<file path="config.mk">
export PLATFORM = ihp-sg13g2
export DESIGN_NAME = ro_vn_debiaser
export DESIGN_NICKNAME = d
export VERILOG_FILES = /design/src/rtl/ro_vn_debiaser.sv
export SDC_FILE = /design/constraint.sdc
export NUM_CORES = 1
export LEC_CHECK = 0
export BUFFER_PORTS_ARGS = -buffer_cell sg13g2_buf_2
export CAP_MARGIN = 20
export CORE_MARGIN = 22
export CORE_UTILIZATION = 55
export DETAILED_ROUTE_END_ITERATION = 6
export GPL_TIMING_DRIVEN = 0
export MAX_ROUTING_LAYER = Metal4
export PLACE_DENSITY = 0.88
export SYNTH_ARGS = -nofsm -noshare
export SYNTH_HDL_FRONTEND = slang
export SYNTH_SLANG_ARGS = --single-unit
export TNS_END_PERCENT = 50
</file>
<file path="constraint.sdc">
create_clock -name clk -period 1.4 [get_ports clk]
set_clock_uncertainty 0.1 [all_clocks]
set_input_delay 0.07 -clock clk [delete_from_list [all_inputs] [get_ports clk]]
set_output_delay 0.07 -clock clk [all_outputs]
set_load 0.03 [all_outputs]
</file>
<file path="src/rtl/ro_vn_debiaser.sv">
// Ring-oscillator sampler with von Neumann debiasing and a saturating discard counter.
// Optional repetition-count health test enabled by defining RO_VN_RCT_EN.
module ro_vn_debiaser #(
  parameter int SAMPLE_DIV  = 16,
  parameter int SYNC_STAGES = 2,
  parameter int RCT_CUTOFF  = 32
) (
  input  logic        clk,
  input  logic        rst_n,
  input  logic        enable,
  input  logic        raw_in,
  output logic        bit_out,
  output logic        bit_valid,
  output logic [15:0] discard_cnt,
  output logic        health_alarm
);

  if (SAMPLE_DIV < 2 || SAMPLE_DIV > 255) begin : g_bad_div
    $error("SAMPLE_DIV out of range");
  end
  if (SYNC_STAGES < 2 || SYNC_STAGES > 4) begin : g_bad_sync
    $error("SYNC_STAGES out of range");
  end
  if (RCT_CUTOFF < 1 || RCT_CUTOFF > 63) begin : g_bad_rct
    $error("RCT_CUTOFF out of range");
  end

  localparam logic [7:0] DIV_LAST = 8'(SAMPLE_DIV - 1);

  typedef enum logic [1:0] {IDLE, WAIT_FIRST, WAIT_SECOND} state_t;

  logic [SYNC_STAGES-1:0] sync_p;
  logic                   s;
  logic [7:0]             div_cnt;
  logic                   tick;
  state_t                 state, state_nxt;
  logic                   take_first, pair_done, emit, discard;
  logic                   first_bit;
  logic                   suppress;
  logic [15:0]            disc_q;

  // Stage: raw_in metastability chain
  always_ff @(posedge clk or negedge rst_n) begin
    if (!rst_n) sync_p <= '0;
    else        sync_p <= {sync_p[SYNC_STAGES-2:0], raw_in};
  end

  assign s = sync_p[SYNC_STAGES-1];

  // Stage: sample-rate divider
  always_ff @(posedge clk or negedge rst_n) begin
    if (!rst_n)                  div_cnt <= '0;
    else if (!enable)            div_cnt <= '0;
    else if (div_cnt == DIV_LAST) div_cnt <= '0;
    else                         div_cnt <= div_cnt + 8'd1;
  end

  assign tick = enable && (div_cnt == DIV_LAST);

  always_ff @(posedge clk or negedge rst_n) begin
    if (!rst_n) state <= IDLE;
    else        state <= state_nxt;
  end

  always_comb begin
    state_nxt = state;
    if (!enable) begin
      state_nxt = IDLE;
    end else begin
      case (state)
        IDLE:        state_nxt = WAIT_FIRST;
        WAIT_FIRST:  if (tick) state_nxt = WAIT_SECOND;
        WAIT_SECOND: if (tick) state_nxt = WAIT_FIRST;
        default:     state_nxt = IDLE;
      endcase
    end
  end

  always_comb begin
    take_first = tick && (state == WAIT_FIRST);
    pair_done  = tick && (state == WAIT_SECOND);
    emit       = pair_done && (first_bit != s);
    discard    = pair_done && (first_bit == s);
  end

`ifdef RO_VN_RCT_EN
  localparam logic [5:0] RCT_LIM = 6'(RCT_CUTOFF);

  logic [5:0] rct_cnt, rct_nxt;
  logic       last_bit, rct_fresh, alarm_q;

  // A run restarts after any idle period or whenever the emitted bit flips.
  always_comb begin
    if (rct_fresh || (first_bit != last_bit)) rct_nxt = 6'd1;
    else if (rct_cnt == 6'h3F)                rct_nxt = rct_cnt;
    else                                      rct_nxt = rct_cnt + 6'd1;
  end

  assign suppress = alarm_q || (rct_nxt == RCT_LIM);

  always_ff @(posedge clk or negedge rst_n) begin
    if (!rst_n) begin
      rct_cnt   <= '0;
      last_bit  <= 1'b0;
      rct_fresh <= 1'b1;
      alarm_q   <= 1'b0;
    end else begin
      if (state == IDLE) rct_fresh <= 1'b1;
      if (emit) begin
        rct_cnt   <= rct_nxt;
        last_bit  <= first_bit;
        rct_fresh <= 1'b0;
        if (rct_nxt == RCT_LIM) alarm_q <= 1'b1;
      end
    end
  end

  assign health_alarm = alarm_q;
`else
  assign suppress     = 1'b0;
  assign health_alarm = 1'b0;
`endif

  // Stage: pair capture and output registers
  always_ff @(posedge clk or negedge rst_n) begin
    if (!rst_n) begin
      first_bit <= 1'b0;
      bit_out   <= 1'b0;
      bit_valid <= 1'b0;
      disc_q    <= '0;
    end else begin
      bit_valid <= emit && !suppress;
      if (take_first) first_bit <= s;
      if (emit && !suppress) bit_out <= first_bit;
      if (discard && (disc_q != 16'hFFFF)) disc_q <= disc_q + 16'd1;
    end
  end

  assign discard_cnt = disc_q;

endmodule
</file>
==> results_dict.tcl, run 1 <==
set metrics [dict create \
    synthXorXnorAreaFrac 0.1114 \
    antenna_cells 0 \
    crit_chain "nand4_1 -> nor4_2 -> and2_2 -> buf_8 -> buf_16 -> nand4_1 -> xnor2_1" \
    violations "setup timing" \
    drt_iter0_drc 43 \
    synthTopCellsByCount "dfrbpq_1 (31), xnor2_1 (17), nand2_1 (10)" \
    slew_headroom 0.9074 \
    post-place-cells 154 \
    synth.most_common_cell "dfrbpq_1" \
    grt_max_degree 9 \
    drv_slew 0 \
    busiest_layer "Metal2" \
    nFillCells 205 \
    synth_comb_area_leader "simple AND/OR/NAND/NOR gates" \
    dr.pass1.iters 4 \
    avgSynthCellArea_um2 20.52 \
    routed_via_density 6.017 \
    synth_compound_area_frac 0.01532 \
    status "finished, violations left" \
    setup_ws_ns -0.006345 \
    cap_violations 0 \
    start_util 0.5579 \
    p_leak_uw 0.1200 \
    setup_violations 1 \
    timing.fmax_mhz 711.1 \
    critPathRequiredTime_ns 1.40 \
    synth_ff_type "dfrbpq_1" \
    post-route-min-period_ns 1.406 \
    yosys_warnings 1 \
    htree_levels 3 \
    syn_nets 131 \
    critical-path-top-delay-family "simple AND/OR/NAND/NOR gates" \
    grt.total_usage 0.06997 \
    wl_um 4269 \
    fin_crit_sh 1.005 \
    max_stage_delay_ns 0.21 \
    dp_hpwl_um 3109 \
    cp_max_fo 8 \
    clockBufferDepth 2 \
    powerDensity_nw_per_um2 500.9 \
    coreArea_um2 4670 \
    worstSetupPathType "flip-flop to flip-flop" \
    clk_pin_slew_ns 0.05 \
    worst_pin_slew_ns 0.2322 \
    end_kind "flip-flop" \
    peakVddDrop_mv 5.147 \
    crit_path_start_kind "flip-flop" \
    critPathArrivalTime_ns 1.41 \
    metal4_usage 0 \
    grt_pass1_wl_um 6796 \
    muxShareOfSynthArea 0.04178 \
    synth.largest_area_cell "dfrbpq_1" \
    final_cells 177 \
    crit_top_cell "nand4_1" \
    antenna_found_initial 0 \
    ys_types 27 \
    hold_path_class "input port to flip-flop" \
    gp_congestion 0.6068 \
    cts_tree "built" \
    dieWidth_um 112.8 \
    seq_area_frac_synth 0.5829 \
    clk_latency_ns 0.23 \
    finalSetupTns_ns -0.006345 \
    synthCells 127 \
    numCtsBuffers 9 \
    grtUsagemetal3 0.07443 \
    routedWlPerCell_um 24.12 \
    drc 0 \
    area_growth_pct 19.43 \
    synth_top_area_frac 0.5829 \
    final-hold-violation-count 0 \
    grt_setup_unrepaired "true" \
    grt_pass1_vias 1097 \
    final_util 0.6663 \
    clock_sinks 31 \
    critPathBufInv 2 \
    drv_fanout 0 \
    die-area_um2 12730 \
    die_y_um 112.8 \
    ys_top_cells_by_area "dfrbpq_1 (58%), xnor2_1 (9.5%), mux2_1 (4.2%), and2_1 (3.1%), nand3_1 (3.1%)" \
    synth_area_um2 2605 \
    use_metal2 0.1339 \
    io_pins 23 \
    cts_root_buf "buf_2" \
    num_rows 18 \
    portBuffers 21 \
    final_nets 182 \
    ant_nets 0 \
    slowest_stage "nand4_1" \
    ys_seq_elements 31 \
    tap_cells 0 \
    layout-drive-gt1-share 0.2825 \
    vias 1065 \
    synth_simple_gate_area_frac 0.2166 \
    gr-total-overflow 0 \
]
-- sequential cells by signal, summed over array words and instances, names as in the netlist --
| name | cells |
|---|---|
| first_bit | 1 |
| bit_out | 1 |
| discard_cnt | 16 |
| div_cnt | 8 |
| bit_valid | 1 |
| state | 2 |
| sync_p | 2 |
-- layout make-up --
class | count | area (µm²) | share of cell area
flip-flops and latches | 31 | 1535 | 0.4933
multi-input cells | 86 | 1011 | 0.3248
repair buffers | 40 | 393.7 | 0.1265
clock buffers | 9 | 81.65 | 0.02624
plain buffers | 5 | 56.25 | 0.01808
inverters | 4 | 21.77 | 0.006997
tie cells | 1 | 7.258 | 0.002332
clock inverters | 1 | 5.443 | 0.001749
-- tightest hold or removal path: stages --
cell	delay, ns
buf_2	0.06
nand2_1	0.03
nor2_1	0.04
mux2_1	0.13
-- worst paths after layout --
| check | startpoint | end | slack (ns) | cells after the start |
|---|---|---|---|---|
| worst max register to register | div_cnt[3]$_DFF_PN0_ | discard_cnt[10]$_DFFE_PN0P_ | -0.006 | 7 |
| min in group asynchronous | rst_n | discard_cnt[9]$_DFFE_PN0P_ | 0.31 | 2 |
| worst max-delay path | div_cnt[3]$_DFF_PN0_ | discard_cnt[10]$_DFFE_PN0P_ | -0.006 | 7 |
| worst min register to register | sync_p[0]$_DFF_PN0_ | sync_p[1]$_DFF_PN0_ | 0.10 | 0 |
| max in group asynchronous | rst_n | discard_cnt[10]$_DFFE_PN0P_ | 0.35 | 4 |
| worst min-delay path | enable | first_bit$_DFFE_PN0P_ | 0.05 | 4 |
-- report_power, final --
| part | total [µW] | switching [µW] | internal (µW) |
|---|---|---|---|
| clock network | 313 | 185 | 128 |
| registers | 1210 | 6.07 | 1200 |
| logic | 39.9 | 22.2 | 17.7 |
| total | 1560 | 213 | 1350 |
-- cell families (layout without fill, tap and decap cells) --
family	count (synthesis)	count (layout)
xor gates and xnor gates	20	20
AOI/OAI and AO/OA	4	4
muxes	6	6
buffers and inverters	9	59
DFF	31	31
and+or+nand+nor	56	56
other	1	1
-- per-stage QoR --
stage	hold WS, ns	setup WS, ns	total power, µW	area [µm²]
6_report	0.04801	-0.006345	1559	3112
4_1_cts	0.03155	-0.006462	1568	3070
2_1_floorplan	0.002230	0.002870	1234	2605
3_5_place_dp	0.06236	-0.2119	1254	2840
5_1_grt	0.01612	-0.1137	1608	3112
3_3_place_gp	0.06253	0.02796	1248	2796
-- layout by cell type, fill, tap and decap left out --
master / count
inv_1: 5
nand2_1: 9
a21o_1: 1
or2_2: 1
and4_1: 4
nand2b_1: 1
and2_1: 9
nand2_2: 1
xnor2_1: 17
buf_8: 1
tielo: 1
and3_1: 1
nor4_2: 2
nand3_1: 9
buf_1: 17
or4_1: 1
dlygate4sd3_1: 3
buf_2: 32
o21ai_1: 3
nor3_1: 1
buf_16: 1
and2_2: 1
and4_2: 1
nand4_1: 6
xor2_1: 3
dfrbpq_2: 9
nor2b_1: 4
dfrbpq_1: 22
nor2_1: 3
nor2_2: 1
nand3b_1: 1
mux2_1: 6
-- metal layers --
layer | up-vias | routed length (µm) | share of wire
Metal2 | 486 | 2442 | 0.57
Metal3 | 23 | 1712 | 0.40
Metal1 | 556 | - | -
Metal4 | 0 | 114 | 0.027
Metal5 | - | 0 | 0
-- timing repair --
| item | CTS | global route |
|---|---|---|
| endpoints found under the setup margin | 9 | 9 |
| hold endpoints to repair | 4 | 0 |
| hold buffers | 3 | 0 |
| gates resized for setup | 14 | 2 |
| pin swaps | 8 | 8 |
| setup buffers | 5 | 5 |
Power figures use the tool's default switching activity.
==> run 2, diff against run 1 <==
- ABC_AREA: unset -> 1
==> results_dict.tcl, run 2 <==
set metrics [dict create \
    synth_area_um2 2598 \
    p_leak_uw 0.1081 \
    hold_path_class "input port to flip-flop" \
    io_pins 23 \
    seq_area_frac_synth 0.5845 \
    critPathLaunch "discard_cnt[2]$_DFFE_PN0P_" \
    r2r_start "discard_cnt[2]$_DFFE_PN0P_" \
    synth.most_common_cell "dfrbpq_1" \
    clk_pin_slew_ns 0.06 \
    drv_fanout 0 \
    start_util 0.5563 \
    clk_latency_ns 0.24 \
    critical-path-top-delay-family "simple AND/OR/NAND/NOR gates" \
    cp_max_fo 8 \
    use_metal2 0.1720 \
    die-area_um2 12710 \
    post-route-min-period_ns 1.625 \
    num_rows 18 \
    fin_crit_sh 1.161 \
    clock_sinks 31 \
    drt_iter0_drc 95 \
    synth_top_area_frac 0.5845 \
    cap_violations 0 \
    coreArea_um2 4670 \
    grt_pass1_vias 1286 \
    critPathArrivalTime_ns 1.65 \
    finalSetupTns_ns -2.811 \
    worstSetupPathType "flip-flop to flip-flop" \
    antenna_cells 0 \
    final_nets 221 \
    synth.largest_area_cell "dfrbpq_1" \
    violations "setup timing" \
    grt_pass1_wl_um 8222 \
    gr-total-overflow 0 \
    vias 1355 \
    synthTopCellsByCount "dfrbpq_1 (31), inv_1 (16), nand2_1 (16)" \
    ys_top_cells_by_area "dfrbpq_1 (58%), nand2_1 (4.5%), nor2_1 (4.2%), a21oi_1 (4.2%), inv_1 (3.4%)" \
    nFillCells 191 \
    avgSynthCellArea_um2 17.56 \
    final_common_cell "buf_2" \
    setup_ws_ns -0.2249 \
    routed_via_density 6.104 \
    hp-start "enable" \
    wl_um 5416 \
    numCtsBuffers 9 \
    drc 0 \
    synth_ff_type "dfrbpq_1" \
    largest_reg_flops 16 \
    clockBufferDepth 2 \
    cts_tree "built" \
    htree_levels 3 \
    portBuffers 21 \
    die_y_um 112.7 \
    critPathBufInv 5 \
    ys_types 26 \
    final_cell_mix "buf_2 (35), buf_1 (34), dfrbpq_1 (26), inv_1 (17), nor2_1 (12)" \
    peakVddDrop_mv 7.759 \
    metal4_usage 0.01087 \
    post-place-cells 177 \
    grtUsagemetal3 0.07960 \
    crit_path_start_kind "flip-flop" \
    ant_nets 0 \
    slowest_stage "dfrbpq_2" \
    setup_violations 16 \
    max_stage_delay_ns 0.25 \
    grt_setup_unrepaired "true" \
    slew_headroom 0.9048 \
    busiest_layer "Metal2" \
    syn_nets 152 \
    worst_pin_slew_ns 0.2387 \
    drv_slew 0 \
    ys_seq_elements 31 \
    routedWlPerCell_um 24.40 \
    crit_chain "inv_16 -> nor3_2 -> nand4_1 -> buf_2 -> nor3_2 -> nand3_1 -> nor2_2 -> nand3_1 -> buf_2 -> nand2_2 -> buf_8 -> buf_1 -> a21oi_2" \
    status "finished, violations left" \
    grt.total_usage 0.08665 \
    grt_max_degree 9 \
    gp_congestion 0.6251 \
    synthCells 148 \
    dr.pass1.iters 4 \
    antenna_found_initial 0 \
    dp_hpwl_um 3608 \
    end_kind "flip-flop" \
    powerDensity_nw_per_um2 479.9 \
    timing.fmax_mhz 615.4 \
    final_cells 222 \
    final_util 0.7137 \
    cts_root_buf "buf_2" \
    yosys_warnings 1 \
    critPathRequiredTime_ns 1.43 \
    area_growth_pct 28.28 \
    final-hold-violation-count 0 \
    tap_cells 0 \
    layout-drive-gt1-share 0.3018 \
    dieWidth_um 112.7 \
]
run 2: changes by cell type after synthesis, sizes merged, moves of 5 or more:
cell	delta
inv	+13
nor2	+12
nand3	-5
nand4	-5
and2	-9
a21oi	+12
nand2	+10
xnor2	-13
nor3	+11
and4	-5
run 2: cell families (layout without fill, tap and decap cells):
group / Yosys count / count (layout) / synth area share
other: 1 / 1 / 0.002793
DFF: 31 / 31 / 0.5845
muxes: 2 / 2 / 0.01397
AOI/OAI and AO/OA: 19 / 19 / 0.06703
xor gates and xnor gates: 7 / 7 / 0.03911
buffers and inverters: 20 / 94 / 0.05866
and+or+nand+nor: 68 / 68 / 0.2339
run 2: path summary, 6_finish.rpt:
path	cells after the start	slack (ns)	endpoint
min	5	0.04	state[1]$_DFFE_PN0P_
min reg2reg	0	0.10	sync_p[1]$_DFF_PN0_
min in group asynchronous	2	0.10	div_cnt[4]$_DFF_PN0_
max reg2reg	13	-0.22	discard_cnt[8]$_DFFE_PN0P_
max	13	-0.22	discard_cnt[8]$_DFFE_PN0P_
max in group asynchronous	4	0.54	bit_out$_DFFE_PN0P_
run 2: timing repair:
action | 4_1_cts | 5_1_grt
setup buffers | 26 | 6
cloned | 0 | 0
hold buffers | 2 | 1
gates resized for setup | 14 | 12
endpoints found under the hold margin | 2 | 1
setup endpoints to repair | 16 | 16
pin swaps | 11 | 8
run 2: metrics by stage:
stage | instance area, µm² | hold slack, ns | setup WS (ns) | power (µW)
floorplan | 2604 | 0.002230 | -0.2060 | 1213
global placement | 2794 | 0.06176 | -0.3302 | 1227
detailed placement | 2852 | 0.06260 | -0.5624 | 1233
CTS | 3251 | 0.003397 | -0.2763 | 1606
global route | 3333 | 0.02132 | -0.3296 | 1654
finish | 3333 | 0.04094 | -0.2249 | 1600
run 2: cell type report:
cell class,count,area (µm²),area share
plain buffers,3,30.84,0.009254
clock buffers,15,125.2,0.03756
clock inverters,1,5.443,0.001633
inverters,17,121.6,0.03647
multi-input cells,96,981.6,0.2945
flip-flops and latches,31,1528,0.4584
tie cells,1,7.258,0.002177
repair buffers,58,533.4,0.1600
run 2: worst reg2reg max path, stage by stage, from the launching register on:
cell	delay, ns
dfrbpq_2	0.25
inv_16	0.04
nor3_2	0.10
nand4_1	0.10
buf_2	0.11
nor3_2	0.10
nand3_1	0.14
nor2_2	0.08
nand3_1	0.09
buf_2	0.11
nand2_2	0.05
buf_8	0.09
buf_1	0.09
a21oi_2	0.07
run 2: per-layer routing:
layer | wire length, µm | share of wire
Metal3 | 2048 | 0.38
Metal2 | 2873 | 0.53
Metal4 | 494 | 0.091
Metal5 | 0 | 0
run 2: report_power, final:
part	internal (µW)	total [µW]	switching (µW)
clock	175	379	204
sequential	1180	1190	3.07
combinational	12.1	33.9	21.8
total	1370	1600	229
==> run 3, diff against run 2 <==
- ABC_AREA: 1 -> unset
- CORE_UTILIZATION: 55 -> 32
- PLACE_DENSITY: 0.88 -> 0.59
==> results_dict.tcl, run 3 (synthesis results as in run 1) <==
set metrics [dict create \
    dr.pass1.iters 4 \
    cts_root_buf "buf_4" \
    antenna_found_initial 0 \
    slowest_stage "dfrbpq_1" \
    combPwrFrac 0.021 \
    layout-drive-gt1-share 0.2753 \
    die-area_um2 18020 \
    drv_fanout 0 \
    wl_um 4130 \
    critPathRequiredTime_ns 1.40 \
    final_util 0.4032 \
    timing.fmax_mhz 732.2 \
    p_leak_uw 0.3092 \
    cp_max_fo 6 \
    cap_violations 0 \
    htree_levels 3 \
    p_sw_uw 219.8 \
    dieWidth_um 134.2 \
    num_rows 23 \
    swShare 0.1312 \
    fin_crit_sh 0.9755 \
    drv_slew 0 \
    p_total_uw 1675 \
    worst_pin_slew_ns 0.2281 \
    drc 0 \
    final-hold-violation-count 0 \
    setup_violations 0 \
    grt.total_usage 0.04701 \
    grt_pass1_wl_um 6408 \
    grt_setup_unrepaired "true" \
    numCtsBuffers 9 \
    peakVddDrop_mv 2.136 \
    clock_sinks 31 \
    r2r_start "discard_cnt[1]$_DFFE_PN0P_" \
    dp_hpwl_um 2996 \
    grt_pass1_vias 1032 \
    grt_max_degree 9 \
    coreArea_um2 7804 \
    crit_path_start_kind "flip-flop" \
    io_pins 23 \
    max_stage_delay_ns 0.23 \
    whs_endpoint "div_cnt[3]$_DFF_PN0_" \
    slew_headroom 0.9090 \
    tap_cells 0 \
    vias 993 \
    post-route-min-period_ns 1.366 \
    die_y_um 134.2 \
    p_seq_frac 0.723 \
    power.share.clock 0.256 \
    largest_reg_flops 16 \
    final_common_cell "buf_2" \
    portBuffers 21 \
    gr-total-overflow 0 \
    crit_chain "and4_2 -> and4_1 -> buf_2 -> nand2_2 -> buf_1 -> nor3_1 -> mux2_1" \
    routed_via_density 5.579 \
    ant_nets 0 \
    hp-start "enable" \
    start_util 0.3339 \
    finalSetupTns_ns 0 \
    regToRegSetupSlack_ns 0.03 \
    hold_path_class "input port to flip-flop" \
    antenna_cells 0 \
    powerDensity_nw_per_um2 532.5 \
    clockBufferDepth 2 \
    critPathArrivalTime_ns 1.37 \
    p_int_uw 1455 \
    status "complete, no violations" \
    cts_tree "built" \
    final_cell_mix "buf_2 (23), dfrbpq_1 (22), buf_1 (20), xnor2_1 (17)" \
    final_nets 183 \
    hold_depth 3 \
    worstSetupPathType "flip-flop to flip-flop" \
    clk_latency_ns 0.22 \
    r2r_end "discard_cnt[13]$_DFFE_PN0P_" \
    drt_iter0_drc 29 \
    end_kind "flip-flop" \
    rr_worst_depth 7 \
    routedWlPerCell_um 23.20 \
    gp_congestion 0.5818 \
    clk_pin_slew_ns 0.04 \
    area_growth_pct 20.75 \
]
==> run 3: how the worst max path moves through the flow <==
stage,end,slack [ns],from,cells after the start
detailed placement,discard_cnt[10]$_DFFE_PN0P_,-0.23,div_cnt[0]$_DFF_PN0_,7
CTS,discard_cnt[10]$_DFFE_PN0P_,0.002,div_cnt[5]$_DFF_PN0_,7
finish,discard_cnt[13]$_DFFE_PN0P_,0.03,discard_cnt[1]$_DFFE_PN0P_,7
global route,discard_cnt[14]$_DFFE_PN0P_,-0.02,div_cnt[6]$_DFF_PN0_,6
global placement,discard_cnt[10]$_DFFE_PN0P_,-0.01,div_cnt[0]$_DFF_PN0_,6
floorplan,discard_cnt[14]$_DFFE_PN0P_,0.003,discard_cnt[1]$_DFFE_PN0P_,6
==> run 3: power by group through the flow <==
stage | registers [µW] | clock network, µW | logic [µW]
after floorplan | 1220 | 0 | 14.3
after global placement | 1220 | 0 | 29.2
after detailed placement | 1220 | 0 | 34.6
after CTS | 1210 | 447 | 36.7
after global routing | 1210 | 483 | 39.9
final | 1210 | 429 | 35.6
==> run 3: worst max-delay path, delay by kind of cell, from the launching register on <==
family	cells	cell delay [ns]
AND/OR/NAND/NOR	4	0.55
flip-flops	1	0.23
buffers and inverters	2	0.19
multiplexers	1	0.18
==> run 3: what timing repair did <==
item,in CTS,in global routing
endpoints found under the setup margin,10,16
pin swaps,5,8
endpoints found under the hold margin,1,0
setup buffers,6,8
hold buffers,1,0
gates resized for setup,7,8
==> run 3: area by class of cell <==
type	count	area, µm²
flip-flops and latches	31	1535
clock buffers	9	130.6
fillers	474	4658
clock inverters	1	5.443
multi-input cells	86	1007
repair buffers	42	391.9
plain buffers	4	47.17
tie cells	1	7.258
inverters	4	21.77
==> run 3: per-layer routing <==
layer	wire (µm)	global-route usage
Metal2	2554	0.09385
Metal3	1572	0.04714
Metal4	3	0
Metal5	0	-
==> run 3: through the flow <==
step | setup slack (ns) | hold slack, ns | instance area [µm²] | instances
floorplan | 0.002870 | 0.002230 | 2605 | 127
global placement | -0.009703 | 0.06198 | 2796 | 148
detailed placement | -0.2301 | 0.06210 | 2847 | 155
CTS | 0.002020 | 0.008764 | 3061 | 172
global route | -0.02315 | 0.01621 | 3146 | 178
finish | 0.03432 | 0.01561 | 3146 | 178
